===== config.mk =====
export PLATFORM = asap7
export DESIGN_NAME = muldiv_unit_flat
export DESIGN_NICKNAME = d
export VERILOG_FILES = /design/src/rtl/muldiv_pkg.sv /design/src/rtl/muldiv_if.sv /design/src/rtl/muldiv_datapath.sv /design/src/rtl/muldiv_unit.sv /design/src/flat_wrapper.sv
export SDC_FILE = /design/constraint.sdc
export NUM_CORES = 1
export LEC_CHECK = 0
export BUFFER_PORTS_ARGS = -buffer_cell BUFx2_ASAP7_75t_R
export CORE_ASPECT_RATIO = 0.8
export CORE_MARGIN = 1.2
export CORE_UTILIZATION = 56
export CORNER = BC
export CTS_CLUSTER_DIAMETER = 15
export DETAILED_ROUTE_END_ITERATION = 6
export GPL_TIMING_DRIVEN = 0
export PLACE_DENSITY = 0.8
export SLEW_MARGIN = 20
export SYNTH_ARGS = -nofsm -noshare
export SYNTH_HDL_FRONTEND = slang
export SYNTH_SLANG_ARGS = --single-unit

===== constraint.sdc =====
# times in ps, capacitances in fF
create_clock -name clk -period 395 [get_ports clk]
set_input_delay 19.75 -clock clk [delete_from_list [all_inputs] [get_ports clk]]
set_output_delay 19.75 -clock clk [all_outputs]
set_load 0.5 [all_outputs]

===== src/rtl/muldiv_pkg.sv =====
// Shared definitions for the iterative multiply/divide unit: op codes, FSM states and
// default widths matching the 16x32 register file. Optional build macro: MULDIV_SIGNED_EN.
package muldiv_pkg;

  localparam int DEF_WIDTH      = 32;
  localparam int DEF_REG_ADDR_W = 4;

  typedef enum logic [1:0] {
    OP_MULLO = 2'b00,
    OP_MULHI = 2'b01,
    OP_DIVU  = 2'b10,
    OP_REMU  = 2'b11
  } op_e;

  typedef enum logic [1:0] {
    S_IDLE  = 2'd0,
    S_RUN   = 2'd1,
`ifdef MULDIV_SIGNED_EN
    S_FIXUP = 2'd3,
`endif
    S_DONE  = 2'd2
  } state_e;

  // Bit 1 of the op code separates divide-family from multiply-family operations.
  function automatic logic is_div(input op_e op);
    return op[1];
  endfunction

endpackage


===== src/rtl/muldiv_if.sv =====
// Issue/write-back bundle between the controller, the register file and muldiv_unit.
// Carries signedOp only when MULDIV_SIGNED_EN is defined.
interface muldiv_if
  import muldiv_pkg::*;
#(
  parameter int WIDTH      = DEF_WIDTH,
  parameter int REG_ADDR_W = DEF_REG_ADDR_W
);

  logic                  start;
  op_e                   op;
  logic [WIDTH-1:0]      operandA;
  logic [WIDTH-1:0]      operandB;
  logic [REG_ADDR_W-1:0] destRegister;
`ifdef MULDIV_SIGNED_EN
  logic                  signedOp;
`endif
  logic                  busy;
  logic                  done;
  logic [WIDTH-1:0]      writeData;
  logic [REG_ADDR_W-1:0] writeRegister;
  logic                  writeEnable;

  modport master (
    output start, op, operandA, operandB, destRegister,
`ifdef MULDIV_SIGNED_EN
    output signedOp,
`endif
    input  busy, done, writeData, writeRegister, writeEnable
  );

  modport slave (
    input  start, op, operandA, operandB, destRegister,
`ifdef MULDIV_SIGNED_EN
    input  signedOp,
`endif
    output busy, done, writeData, writeRegister, writeEnable
  );

endinterface


===== src/rtl/muldiv_datapath.sv =====
// Shared accumulator datapath: upper half is product-high / remainder, lower half is
// multiplier-shift / quotient. Sign fixup logic present only with MULDIV_SIGNED_EN.
module muldiv_datapath
  import muldiv_pkg::*;
#(
  parameter int WIDTH = DEF_WIDTH
) (
  input  logic             clk,
  input  logic             rst,
  input  logic             load_i,
  input  logic             step_i,
`ifdef MULDIV_SIGNED_EN
  input  logic             fixup_i,
  input  logic             signed_i,
`endif
  input  op_e              op_i,
  input  logic [WIDTH-1:0] a_i,
  input  logic [WIDTH-1:0] b_i,
  output logic [WIDTH-1:0] result_o
);

  logic [2*WIDTH-1:0] acc_q, acc_d;
  logic [WIDTH-1:0]   opnd_q, opnd_d;
  op_e                op_q, op_d;

  logic               sign_a, sign_b;
  logic [WIDTH-1:0]   a_mag, b_mag;
  logic [WIDTH:0]     mul_sum;
  logic [WIDTH:0]     div_shift;
  logic               div_ge;
  logic [WIDTH-1:0]   div_sub;

`ifdef MULDIV_SIGNED_EN
  logic               neg_lo_q, neg_lo_d;
  logic               neg_hi_q, neg_hi_d;

  assign sign_a = signed_i & a_i[WIDTH-1];
  assign sign_b = signed_i & b_i[WIDTH-1];
`else
  assign sign_a = 1'b0;
  assign sign_b = 1'b0;
`endif

  assign a_mag = sign_a ? -a_i : a_i;
  assign b_mag = sign_b ? -b_i : b_i;

  assign mul_sum = {1'b0, acc_q[2*WIDTH-1:WIDTH]} + (acc_q[0] ? {1'b0, opnd_q} : '0);

  // The partial remainder stays below the divisor, so the shifted value needs one extra
  // bit and a successful subtraction always fits back into WIDTH bits.
  assign div_shift = {acc_q[2*WIDTH-1:WIDTH], acc_q[WIDTH-1]};
  assign div_ge    = (div_shift >= {1'b0, opnd_q});
  assign div_sub   = div_shift[WIDTH-1:0] - opnd_q;

  always_comb begin
    acc_d  = acc_q;
    opnd_d = opnd_q;
    op_d   = op_q;
`ifdef MULDIV_SIGNED_EN
    neg_lo_d = neg_lo_q;
    neg_hi_d = neg_hi_q;
`endif
    if (load_i) begin
      op_d = op_i;
      if (!is_div(op_i)) begin
        acc_d  = {{WIDTH{1'b0}}, b_mag};
        opnd_d = a_mag;
`ifdef MULDIV_SIGNED_EN
        neg_lo_d = sign_a ^ sign_b;
        neg_hi_d = sign_a ^ sign_b;
`endif
      end else if (b_i == '0) begin
        // Divide by zero: quotient all ones, remainder the raw dividend, no fixup.
        acc_d  = {a_i, {WIDTH{1'b1}}};
        opnd_d = '0;
`ifdef MULDIV_SIGNED_EN
        neg_lo_d = 1'b0;
        neg_hi_d = 1'b0;
`endif
      end else begin
        acc_d  = {{WIDTH{1'b0}}, a_mag};
        opnd_d = b_mag;
`ifdef MULDIV_SIGNED_EN
        neg_lo_d = sign_a ^ sign_b;
        neg_hi_d = sign_a;
`endif
      end
    end else if (step_i) begin
      if (!is_div(op_q)) begin
        acc_d = {mul_sum, acc_q[WIDTH-1:1]};
      end else if (div_ge) begin
        acc_d = {div_sub, acc_q[WIDTH-2:0], 1'b1};
      end else begin
        acc_d = {div_shift[WIDTH-1:0], acc_q[WIDTH-2:0], 1'b0};
      end
    end
`ifdef MULDIV_SIGNED_EN
    else if (fixup_i) begin
      if (!is_div(op_q)) begin
        acc_d = neg_lo_q ? -acc_q : acc_q;
      end else begin
        acc_d[2*WIDTH-1:WIDTH] = neg_hi_q ? -acc_q[2*WIDTH-1:WIDTH] : acc_q[2*WIDTH-1:WIDTH];
        acc_d[WIDTH-1:0]       = neg_lo_q ? -acc_q[WIDTH-1:0] : acc_q[WIDTH-1:0];
      end
    end
`endif
  end

  always_ff @(posedge clk) begin
    if (rst) begin
      acc_q  <= '0;
      opnd_q <= '0;
      op_q   <= OP_MULLO;
`ifdef MULDIV_SIGNED_EN
      neg_lo_q <= 1'b0;
      neg_hi_q <= 1'b0;
`endif
    end else begin
      acc_q  <= acc_d;
      opnd_q <= opnd_d;
      op_q   <= op_d;
`ifdef MULDIV_SIGNED_EN
      neg_lo_q <= neg_lo_d;
      neg_hi_q <= neg_hi_d;
`endif
    end
  end

  // Odd op codes (MULHI, REMU) read the upper half of the accumulator.
  assign result_o = op_q[0] ? acc_q[2*WIDTH-1:WIDTH] : acc_q[WIDTH-1:0];

endmodule


===== src/rtl/muldiv_unit.sv =====
// Iterative multiply/divide unit: IDLE -> RUN (WIDTH steps) -> DONE, with an extra
// FIXUP cycle for sign correction when MULDIV_SIGNED_EN is defined.
module muldiv_unit
  import muldiv_pkg::*;
#(
  parameter int WIDTH      = DEF_WIDTH,
  parameter int REG_ADDR_W = DEF_REG_ADDR_W
) (
  input  logic     clk,
  input  logic     rst,
  muldiv_if.slave  bus
);

  localparam int CNT_W = $clog2(WIDTH);

  state_e                state_q, state_d;
  logic [CNT_W-1:0]      cnt_q, cnt_d;
  logic [REG_ADDR_W-1:0] dest_q, dest_d;
  logic                  load, step, div_zero;
  logic [WIDTH-1:0]      result;
`ifdef MULDIV_SIGNED_EN
  logic                  fixup;
`endif

  assign div_zero = is_div(bus.op) && (bus.operandB == '0);

  always_comb begin
    state_d = state_q;
    cnt_d   = cnt_q;
    dest_d  = dest_q;
    load    = 1'b0;
    step    = 1'b0;
`ifdef MULDIV_SIGNED_EN
    fixup   = 1'b0;
`endif
    case (state_q)
      S_IDLE: begin
        if (bus.start) begin
          load    = 1'b1;
          dest_d  = bus.destRegister;
          cnt_d   = '0;
          state_d = div_zero ? S_DONE : S_RUN;
        end
      end
      S_RUN: begin
        step  = 1'b1;
        cnt_d = cnt_q + 1'b1;
        if (cnt_q == CNT_W'(WIDTH - 1)) begin
`ifdef MULDIV_SIGNED_EN
          state_d = S_FIXUP;
`else
          state_d = S_DONE;
`endif
        end
      end
`ifdef MULDIV_SIGNED_EN
      S_FIXUP: begin
        fixup   = 1'b1;
        state_d = S_DONE;
      end
`endif
      S_DONE:  state_d = S_IDLE;
      default: state_d = S_IDLE;
    endcase
  end

  always_ff @(posedge clk) begin
    if (rst) begin
      state_q <= S_IDLE;
      cnt_q   <= '0;
      dest_q  <= '0;
    end else begin
      state_q <= state_d;
      cnt_q   <= cnt_d;
      dest_q  <= dest_d;
    end
  end

  muldiv_datapath #(
    .WIDTH (WIDTH)
  ) u_datapath (
    .clk      (clk),
    .rst      (rst),
    .load_i   (load),
    .step_i   (step),
`ifdef MULDIV_SIGNED_EN
    .fixup_i  (fixup),
    .signed_i (bus.signedOp),
`endif
    .op_i     (bus.op),
    .a_i      (bus.operandA),
    .b_i      (bus.operandB),
    .result_o (result)
  );

  // Write-back fields are held at zero outside the DONE cycle.
  assign bus.busy          = (state_q != S_IDLE);
  assign bus.done          = (state_q == S_DONE);
  assign bus.writeEnable   = bus.done;
  assign bus.writeData     = bus.done ? result : '0;
  assign bus.writeRegister = bus.done ? dest_q : '0;

endmodule

===== src/flat_wrapper.sv =====
// flat-port wrapper written by rule: the top's interface ports become plain ports
module muldiv_unit_flat import muldiv_pkg::*;
#(
  parameter int WIDTH      = DEF_WIDTH,
  parameter int REG_ADDR_W = DEF_REG_ADDR_W
)
  (clk, rst, bus_start, bus_op, bus_operandA, bus_operandB, bus_destRegister, bus_busy, bus_done, bus_writeData, bus_writeRegister, bus_writeEnable);
  muldiv_if #(.WIDTH(WIDTH), .REG_ADDR_W(REG_ADDR_W)) bus_i ();
  input  logic clk;
  input  logic rst;
  input wire logic [$bits(bus_i.start)-1:0] bus_start;
  input wire logic [$bits(bus_i.op)-1:0] bus_op;
  input wire logic [$bits(bus_i.operandA)-1:0] bus_operandA;
  input wire logic [$bits(bus_i.operandB)-1:0] bus_operandB;
  input wire logic [$bits(bus_i.destRegister)-1:0] bus_destRegister;
  output wire logic [$bits(bus_i.busy)-1:0] bus_busy;
  output wire logic [$bits(bus_i.done)-1:0] bus_done;
  output wire logic [$bits(bus_i.writeData)-1:0] bus_writeData;
  output wire logic [$bits(bus_i.writeRegister)-1:0] bus_writeRegister;
  output wire logic [$bits(bus_i.writeEnable)-1:0] bus_writeEnable;
  assign bus_i.start = bus_start;
  assign bus_i.op = bus_op;
  assign bus_i.operandA = bus_operandA;
  assign bus_i.operandB = bus_operandB;
  assign bus_i.destRegister = bus_destRegister;
  assign bus_busy = bus_i.busy;
  assign bus_done = bus_i.done;
  assign bus_writeData = bus_i.writeData;
  assign bus_writeRegister = bus_i.writeRegister;
  assign bus_writeEnable = bus_i.writeEnable;
  muldiv_unit #(.WIDTH(WIDTH), .REG_ADDR_W(REG_ADDR_W)) u_core (.clk(clk), .rst(rst), .bus(bus_i));
endmodule

==> results.sh, run 1 <==
export IMPL_switching_power_mw=0.8583
export IMPL_synth_area_per_cell_um2=0.1154
export IMPL_type_of_the_worst_min_delay_path="input pin to flop"
export IMPL_vdd_ir_drop_worst_mv=4.104
export IMPL_required_time_at_the_endpoint_of_the_critical_path_ps=446
export IMPL_global_route_overflow_total=0
export IMPL_leakagePower_nw=155.9
export IMPL_setup_worst_path_end_class="flop"
export IMPL_area_growth_syn_to_layout_pct=10.03
export IMPL_floorplan_initialDensity=0.5701
export IMPL_synth_async_reset_ratio=0
export IMPL_crit_path_max_fanout=14
export IMPL_synth_yosys_seq_area_share=0.1573
export IMPL_dp_final_hpwl_um=5498
export IMPL_synth_comb_area_leader="compound AO/OA/AOI/OAI gates"
export IMPL_syn_nets=1826
export IMPL_sequentialPowerShare=0.254
export IMPL_failing_checks="negative hold slack"
export IMPL_number_of_levels_in_the_clock_h_tree=3
export IMPL_final_setup_tns_ps=0
export IMPL_most_common_library_cell_in_the_layout_ignoring_fill_and_taps="BUFx2_ASAP7_75t_R"
export IMPL_crit_arrival_ps=438
export IMPL_layout_worst_path_cycle_share=0.9799
export IMPL_initialDrtViolationCount=553
export IMPL_post_drt_via_cell_ratio=9.359
export IMPL_worst_r2r_setup_slack_ps=8
export IMPL_max_clock_skew_ps=7.308
export IMPL_total_routed_length_um=6973
export IMPL_synth_ff_latch_count=109
export IMPL_synth_largest_type_area_fraction=0.1573
export IMPL_yosys_warnings=1
export IMPL_cts_tree="built"
export IMPL_postSynthCellCount=1751
export IMPL_relSlewSlack=0.7952
export IMPL_yosys_area_share_adder=0.01956
export IMPL_maxCapViolCount=0
export IMPL_antennaDiodeCount=0
export IMPL_route_antenna_remaining_nets=0
export IMPL_cts_root_buffer="BUFx4_ASAP7_75t_R"
export IMPL_final_setup_worst_slack_ps=7.953
export IMPL_internal_power_mw=1.142
export IMPL_global_route_wire_length_before_repair_um=9838
export IMPL_setup_violations=0
export IMPL_n_fill_cell=1838
export IMPL_drive_above_1_share=0.5072
export IMPL_routedWlPerCell_um=3.372
export IMPL_floorplan_die_area_um2=458.2
export IMPL_fmax_ghz=2.584
export IMPL_worstHoldPathCells=4
export IMPL_min_from="bus_operandA[3]"
export IMPL_port_buffers=109
export IMPL_maxSlewViolCount=0
export IMPL_synth_compound_gate_area_share=0.3747
export IMPL_clock_latency_ps=62
export IMPL_drc_errors=0
export IMPL_layout_cells_most_common_list="BUFx2_ASAP7_75t_R (305), AO21x1_ASAP7_75t_R (174), AND2x2_ASAP7_75t_R (162), OA211x2_ASAP7_75t_R (137), NAND2x1_ASAP7_75t_R (136)"
export IMPL_worstSetupPathType="flop to flop"
export IMPL_simple_gate_share_of_the_synthesized_area=0.2506
export IMPL_switching_share=0.4291
export IMPL_floorplan_io_pins=112
export IMPL_grt_start_max_net_pins=29
export IMPL_cp_startpoint="u_core.u_datapath.acc_q[0]"
export IMPL_tightestPinTransition_ps=65.54
export IMPL_syn_cell_area_um2=202.0
export IMPL_cts_path_max_buffers=2
export IMPL_rsz_0062_raised_after_global_routing="no"
export IMPL_cts_reportedPaths_clkPinSlew_ps=36
export IMPL_ys_flop_type="DFFHQNx1_ASAP7_75t_R"
export IMPL_status="finished, violations left"
export IMPL_placeableCoreArea_um2=354.4
export IMPL_start_kind="flop"
export IMPL_worst_slack_after_detailed_placement_ps=-65.91
export IMPL_drt_pass1_iterations=5
export IMPL_vias=19360
export IMPL_grt_pass1_vias=16690
export IMPL_period_minus_slack_ps=387.0
export IMPL_clock_sink_count=109
export IMPL_timing_rr_end="u_core.u_datapath.acc_q[59]"
export IMPL_hold_worst_slack_ps=-0.1325
export IMPL_total_routing_usage_gr=0.1742
export IMPL_synth_cell_type_count=46
export IMPL_synthDominantAreaCellType="DFFHQNx1_ASAP7_75t_R"
export IMPL_clkPwrFrac=0.143
export IMPL_hold_path_end="u_core.u_datapath.acc_q[35]"
export IMPL_core_rowCount=62
export IMPL_die_y_um=19.39
export IMPL_p_comb_frac=0.603
export IMPL_tritoncts_num_buffers=9
export IMPL_timing_reg2reg_worst_path_depth=15
export IMPL_chipWidth_um=23.63
export IMPL_yosys_area_share_xor_xnor=0.1114
export IMPL_nNetsFinal=2014
export IMPL_place_gp_congestion=0.6956
export IMPL_power_density_nw_per_um2=8999
export IMPL_timing_hold_violations_final=2
export IMPL_synth_area_top_cells="DFFHQNx1_ASAP7_75t_R (16%), OA211x2_ASAP7_75t_R (7.9%), XNOR2x2_ASAP7_75t_R (7.8%)"
export IMPL_r2r_startpoint="u_core.u_datapath.acc_q[0]"
per-layer routing:
layer | GRT usage | wire length [um] | up-vias
M4 | 0.08671 | 1478 | 333
M1 | - | - | 6576
M6 | 0 | 19 | 6
M7 | 0 | 0 | -
M2 | 0.3970 | 2091 | 10080
M3 | 0.3308 | 3131 | 2332
M5 | 0.03699 | 251 | 24
sequential cells by signal (all words and copies together), names as in the netlist:
signal and flops:
u_core.u_datapath.acc_q 64, u_core.u_datapath.opnd_q 32, u_core.cnt_q 5, u_core.dest_q 4, u_core.state_q 2, u_core.u_datapath.op_q 2
cells by family (layout without fill, tap and decap cells):
group	after synthesis	count (layout)
AO/OA/AOI/OAI	640	640
XOR/XNOR	139	139
adder cells (fa/ha/maj)	29	29
buffers and inverters	271	464
flip-flops	109	109
AND/OR/NAND/NOR	563	563
worst max path at each step:
stage                                              to  slack (ps)  depth (start not counted)
after floorplan           u_core.u_datapath.acc_q[59]           2                         17
after global placement    u_core.u_datapath.acc_q[59]         -63                         17
after detailed placement  u_core.u_datapath.acc_q[59]         -66                         17
after CTS                 u_core.u_datapath.acc_q[59]         0.9                         15
after global routing      u_core.u_datapath.acc_q[59]           2                         15
final                     u_core.u_datapath.acc_q[59]           8                         15
area by class of cell:
class                           count  area (um2)  area share
Clock buffer                        9      0.9185    0.004133
Inverter                          109       4.870     0.02191
Clock inverter                      7       2.245     0.01010
Buffer                            160       12.90     0.05805
Sequential cell                   109       31.78      0.1430
Timing Repair Buffer              179       13.14     0.05910
Tap cell                          124       3.616     0.01627
Multi-Input combinational cell   1371       152.8      0.6874
Yosys cell counts, types with 18 or more instances:
library cell,count
OA211x2_ASAP7_75t_R,137
OA21x2_ASAP7_75t_R,84
MAJx2_ASAP7_75t_R,27
OR2x2_ASAP7_75t_R,43
AOI21x1_ASAP7_75t_R,24
AND3x1_ASAP7_75t_R,46
BUFx2_ASAP7_75t_R,135
AO221x1_ASAP7_75t_R,44
INVx1_ASAP7_75t_R,103
AND2x2_ASAP7_75t_R,162
OAI21x1_ASAP7_75t_R,34
DFFHQNx1_ASAP7_75t_R,109
OR3x1_ASAP7_75t_R,32
NOR2x1_ASAP7_75t_R,98
XNOR2x2_ASAP7_75t_R,98
XOR2x2_ASAP7_75t_R,26
NAND2x1_ASAP7_75t_R,136
AOI211x1_ASAP7_75t_R,29
AO32x1_ASAP7_75t_R,36
BUFx3_ASAP7_75t_R,18
AO21x1_ASAP7_75t_R,174
power groups by stage:
stage          combinational, mW  sequential [mW]  clock [mW]
2_1_floorplan              0.983            0.518           0
3_3_place_gp                1.14            0.523           0
3_5_place_dp                1.15            0.523           0
4_1_cts                     1.17            0.507       0.280
5_1_grt                     1.22            0.511       0.291
6_report                    1.21            0.509       0.286
timing repair:
action / CTS / global route
hold endpoints to repair: 46 / 3
pin swaps: 1 / 3
resized for setup: 3 / 4
endpoints found under the setup margin: 13 / 4
cloned: 0 / 1
hold buffers: 62 / 3
setup buffers: 1 / 3
worst max-delay path, stage by stage, from the launching register on:
cell and delay, ps:
DFFHQNx1_ASAP7_75t_R 45, BUFx6f_ASAP7_75t_R 19, BUFx12f_ASAP7_75t_R 15, BUFx12f_ASAP7_75t_R 18, OR2x2_ASAP7_75t_R 21, FAx1_ASAP7_75t_R 25, INVx1_ASAP7_75t_R 16, AO21x1_ASAP7_75t_R 17
OA33x2_ASAP7_75t_R 27, OA211x2_ASAP7_75t_R 32, OR3x2_ASAP7_75t_R 32, AOI211x1_ASAP7_75t_R 22, OA211x2_ASAP7_75t_R 29, OR3x1_ASAP7_75t_R 15, AO31x2_ASAP7_75t_R 17, OA31x2_ASAP7_75t_R 21
stage by stage:
step	hold slack, ps	instances	utilization	cell area [um2]	total power [mW]
floorplan	24.95	1751	-	202.2	1.502
global placement	40.09	1984	0.6033	213.8	1.667
detailed placement	40.25	1984	0.6033	213.8	1.676
CTS	0.01518	2061	0.6250	221.5	1.956
global route	0.2212	2068	0.6273	222.3	2.025
finish	-0.1325	2068	0.6273	222.3	2.000
No activity file was read; power rests on OpenSTA's default activity.
==> inputs of run 2 (changes only) <==
--- a/config.mk
+++ b/config.mk
@@ -8,13 +8,16 @@
 export BUFFER_PORTS_ARGS = -buffer_cell BUFx2_ASAP7_75t_R
 export CORE_ASPECT_RATIO = 0.8
 export CORE_MARGIN = 1.2
-export CORE_UTILIZATION = 56
+export CORE_UTILIZATION = 57
 export CORNER = BC
+export CTS_BUF_LIST = BUFx4_ASAP7_75t_R BUFx8_ASAP7_75t_R
 export CTS_CLUSTER_DIAMETER = 15
 export DETAILED_ROUTE_END_ITERATION = 6
 export GPL_TIMING_DRIVEN = 0
-export PLACE_DENSITY = 0.8
+export PLACE_DENSITY = 0.81
 export SLEW_MARGIN = 20
 export SYNTH_ARGS = -nofsm -noshare
 export SYNTH_HDL_FRONTEND = slang
+export SYNTH_HIERARCHICAL = 1
+export SYNTH_MINIMUM_KEEP_SIZE = 0
 export SYNTH_SLANG_ARGS = --single-unit
==> run 2 against run 1 <==
Effect of this change: setup slack lost 0.72 ps; non-clock buffer count increased by 79; critical endpoint is now u_core/u_datapath/acc_q[60]; global-route usage fell by 0.73 points; design area fell by 0.63%; clock power is 16% lower; the flow now finishes without violations; flip-flop and latch count is the same; clock skew decreased by 2.6 ps; hold slack better by 3.2 ps; die area shrank 3.9%.
==> results.sh, run 2 <==
export IMPL_largest_reg_flops=64
export IMPL_die_y_um=19.01
export IMPL_core_rowCount=60
export IMPL_clock_latency_ps=56
export IMPL_worstSetupPathType="flop to flop"
export IMPL_synth_yosys_seq_area_share=0.1617
export IMPL_synth_top_cells_by_count="AO21x1_ASAP7_75t_R (157), AND2x2_ASAP7_75t_R (136), NAND2x1_ASAP7_75t_R (133)"
export IMPL_dp_final_hpwl_um=4893
export IMPL_finalPower_mw=2.253
export IMPL_layout_cells_most_common_list="BUFx2_ASAP7_75t_R (370), AO21x1_ASAP7_75t_R (156), AND2x2_ASAP7_75t_R (136), NAND2x1_ASAP7_75t_R (133), XNOR2x2_ASAP7_75t_R (118)"
export IMPL_maxCapViolCount=0
export IMPL_chipWidth_um=23.16
export IMPL_synth_largest_type_area_fraction=0.1617
export IMPL_fmax_ghz=2.579
export IMPL_fin_area_um2=220.9
export IMPL_place_gp_congestion=0.6354
export IMPL_crit_arrival_ps=435
export IMPL_setup_worst_path_end_class="flop"
export IMPL_number_of_levels_in_the_clock_h_tree=3
export IMPL_drt_pass1_iterations=5
export IMPL_start_kind="flop"
export IMPL_floorplan_io_pins=112
export IMPL_period_minus_slack_ps=387.8
export IMPL_synth_ff_latch_count=109
export IMPL_setup_violations=0
export IMPL_status="finished, final reports clean"
export IMPL_synth_cell_type_count=53
export IMPL_maxSlewViolCount=0
export IMPL_max_clock_skew_ps=4.681
export IMPL_drc_errors=0
export IMPL_postLayoutCoreUtil=0.6592
export IMPL_grt_start_max_net_pins=38
export IMPL_synthDominantAreaCellType="DFFHQNx1_ASAP7_75t_R"
export IMPL_crit_path_max_fanout=10
export IMPL_rsz_0062_raised_after_global_routing="no"
export IMPL_required_time_at_the_endpoint_of_the_critical_path_ps=443
export IMPL_post_drt_via_cell_ratio=9.036
export IMPL_placed_instance_area_um2=209.1
export IMPL_grt_pass1_vias=16220
export IMPL_power_density_nw_per_um2=10200
export IMPL_port_buffers=111
export IMPL_tightestPinTransition_ps=65.38
export IMPL_tritoncts_num_buffers=9
export IMPL_layout_worst_path_cycle_share=0.9817
export IMPL_leakagePower_nw=151.8
export IMPL_synth_area_top_cells="DFFHQNx1_ASAP7_75t_R (16%), XNOR2x2_ASAP7_75t_R (9.6%), AO21x1_ASAP7_75t_R (7.0%)"
export IMPL_antennaDiodeCount=0
export IMPL_cts_path_max_buffers=2
export IMPL_area_growth_syn_to_layout_pct=12.36
export IMPL_nNetsFinal=2032
export IMPL_cts_root_buffer="BUFx4_ASAP7_75t_R"
export IMPL_vias=18810
export IMPL_vdd_ir_drop_worst_mv=4.341
export IMPL_cts_reportedPaths_clkPinSlew_ps=24
export IMPL_yosys_cell_count_top_type="AO21x1_ASAP7_75t_R"
export IMPL_syn_cell_area_um2=196.6
export IMPL_dp_cells=1924
export IMPL_most_common_library_cell_in_the_layout_ignoring_fill_and_taps="BUFx2_ASAP7_75t_R"
export IMPL_floorplan_die_area_um2=440.3
export IMPL_postSynthCellCount=1693
export IMPL_top_register="u_core/u_datapath/acc_q"
export IMPL_synth_async_reset_ratio=0
export IMPL_stdcell_count=2082
export IMPL_yosys_warnings=34
export IMPL_routedWlPerCell_um=3.044
export IMPL_placeableCoreArea_um2=335.0
export IMPL_type_of_the_worst_min_delay_path="input pin to flop"
export IMPL_synth_area_per_cell_um2=0.1161
export IMPL_n_fill_cell=1755
export IMPL_initialDrtViolationCount=549
export IMPL_total_routing_usage_gr=0.1669
export IMPL_total_routed_length_um=6337
export IMPL_syn_nets=1768
export IMPL_global_route_overflow_total=0
export IMPL_timing_hold_violations_final=0
export IMPL_drive_above_1_share=0.4918
export IMPL_relSlewSlack=0.7957
export IMPL_clock_sink_count=109
export IMPL_floorplan_initialDensity=0.5867
export IMPL_global_route_wire_length_before_repair_um=9158
export IMPL_ys_flop_type="DFFHQNx1_ASAP7_75t_R"
export IMPL_hold_worst_slack_ps=3.022
export IMPL_cts_tree="built"
export IMPL_route_antenna_remaining_nets=0
export IMPL_layout_top_registers="u_core/u_datapath/acc_q (64), u_core/u_datapath/opnd_q (32), u_core/cnt_q (5)"
[run 2: cell types whose count changed after synthesis, sizes merged, moves of 15 or more]
| cell | delta |
|---|---|
| XNOR2 | +21 |
| AND2 | -23 |
| OR3 | +44 |
| INV | -19 |
| NOR2 | -35 |
| AO21 | -17 |
| OAI21 | +20 |
| OR4 | +16 |
| AOI21 | +41 |
| AND3 | +24 |
| OA211 | -58 |
| XOR2 | -15 |
| AOI211 | -19 |
| AO32 | -16 |
[run 2: metrics by stage]
step | TNS (ps) | setup slack [ps]
floorplan | -1.481 | -1.393
global placement | -463.1 | -63.54
detailed placement | -479.1 | -65.05
CTS | 0 | 1.757
global route | 0 | 3.987
finish | 0 | 7.237
[run 2: cell type report]
type | instances | area (um2) | share of cell area
inverter | 90 | 4.039 | 0.01829
clock buffer | 11 | 1.196 | 0.005413
tap | 120 | 3.499 | 0.01584
buffer | 161 | 13.76 | 0.06231
timing repair buffer | 257 | 19.01 | 0.08608
sequential | 109 | 31.78 | 0.1439
multi-input combinational | 1329 | 147.0 | 0.6654
clock inverter | 5 | 0.6124 | 0.002772
[run 2: timing repair]
action	CTS	global route
cloned	0	1
setup buffers	6	2
hold buffers	135	2
hold endpoints to repair	76	3
pin swaps	9	11
setup endpoints to repair	13	9
gates resized for setup	0	1
[run 2: worst paths after layout]
| path | startpoint | to | cells after the start | slack, ps |
|---|---|---|---|---|
| worst max register to register | u_core/u_datapath/acc_q[0] | u_core/u_datapath/acc_q[60] | 14 | 7 |
| worst min register to register | u_core/cnt_q[3] | u_core/cnt_q[3] | 2 | 50 |
| worst max-delay path | u_core/u_datapath/acc_q[0] | u_core/u_datapath/acc_q[60] | 14 | 7 |
| worst min-delay path | bus_operandA[17] | u_core/u_datapath/opnd_q[17] | 3 | 3 |
[run 2: cell families after synthesis]
kind of cell               Yosys count  share of synthesized area
and+or+nand+nor                    585                     0.2730
DFF                                109                     0.1617
xor gates and xnor gates           145                     0.1195
AOI/OAI and AO/OA                  559                     0.3276
buffers and inverters              255                    0.09079
adders and majority gates           40                    0.02744
[run 2: critical path, stage by stage (launching register included)]
cell	delay [ps]
DFFHQNx1_ASAP7_75t_R	46
BUFx6f_ASAP7_75t_R	18
BUFx3_ASAP7_75t_R	23
INVx2_ASAP7_75t_R	22
BUFx3_ASAP7_75t_R	29
BUFx2_ASAP7_75t_R	33
NAND2x1_ASAP7_75t_R	27
OAI21x1_ASAP7_75t_R	11
AO21x1_ASAP7_75t_R	22
AO22x1_ASAP7_75t_R	25
AO221x1_ASAP7_75t_R	31
AO221x1_ASAP7_75t_R	29
XNOR2x1_ASAP7_75t_R	18
OAI21x1_ASAP7_75t_R	9
OA211x2_ASAP7_75t_R	21
[run 2: metal layers]
metal,vias up,track usage,wire length (um)
M1,6519,-,-
M2,9845,0.3921,1965
M3,2181,0.3203,2882
M4,260,0.06717,1255
M5,8,0.03599,223
M6,0,0,10
M7,-,0,0
[run 2: report_power, final]
group	total [mW]	switching [mW]	internal, mW
clock network	0.240	0.160	0.0800
registers	0.530	0.0447	0.485
logic	1.48	0.732	0.751
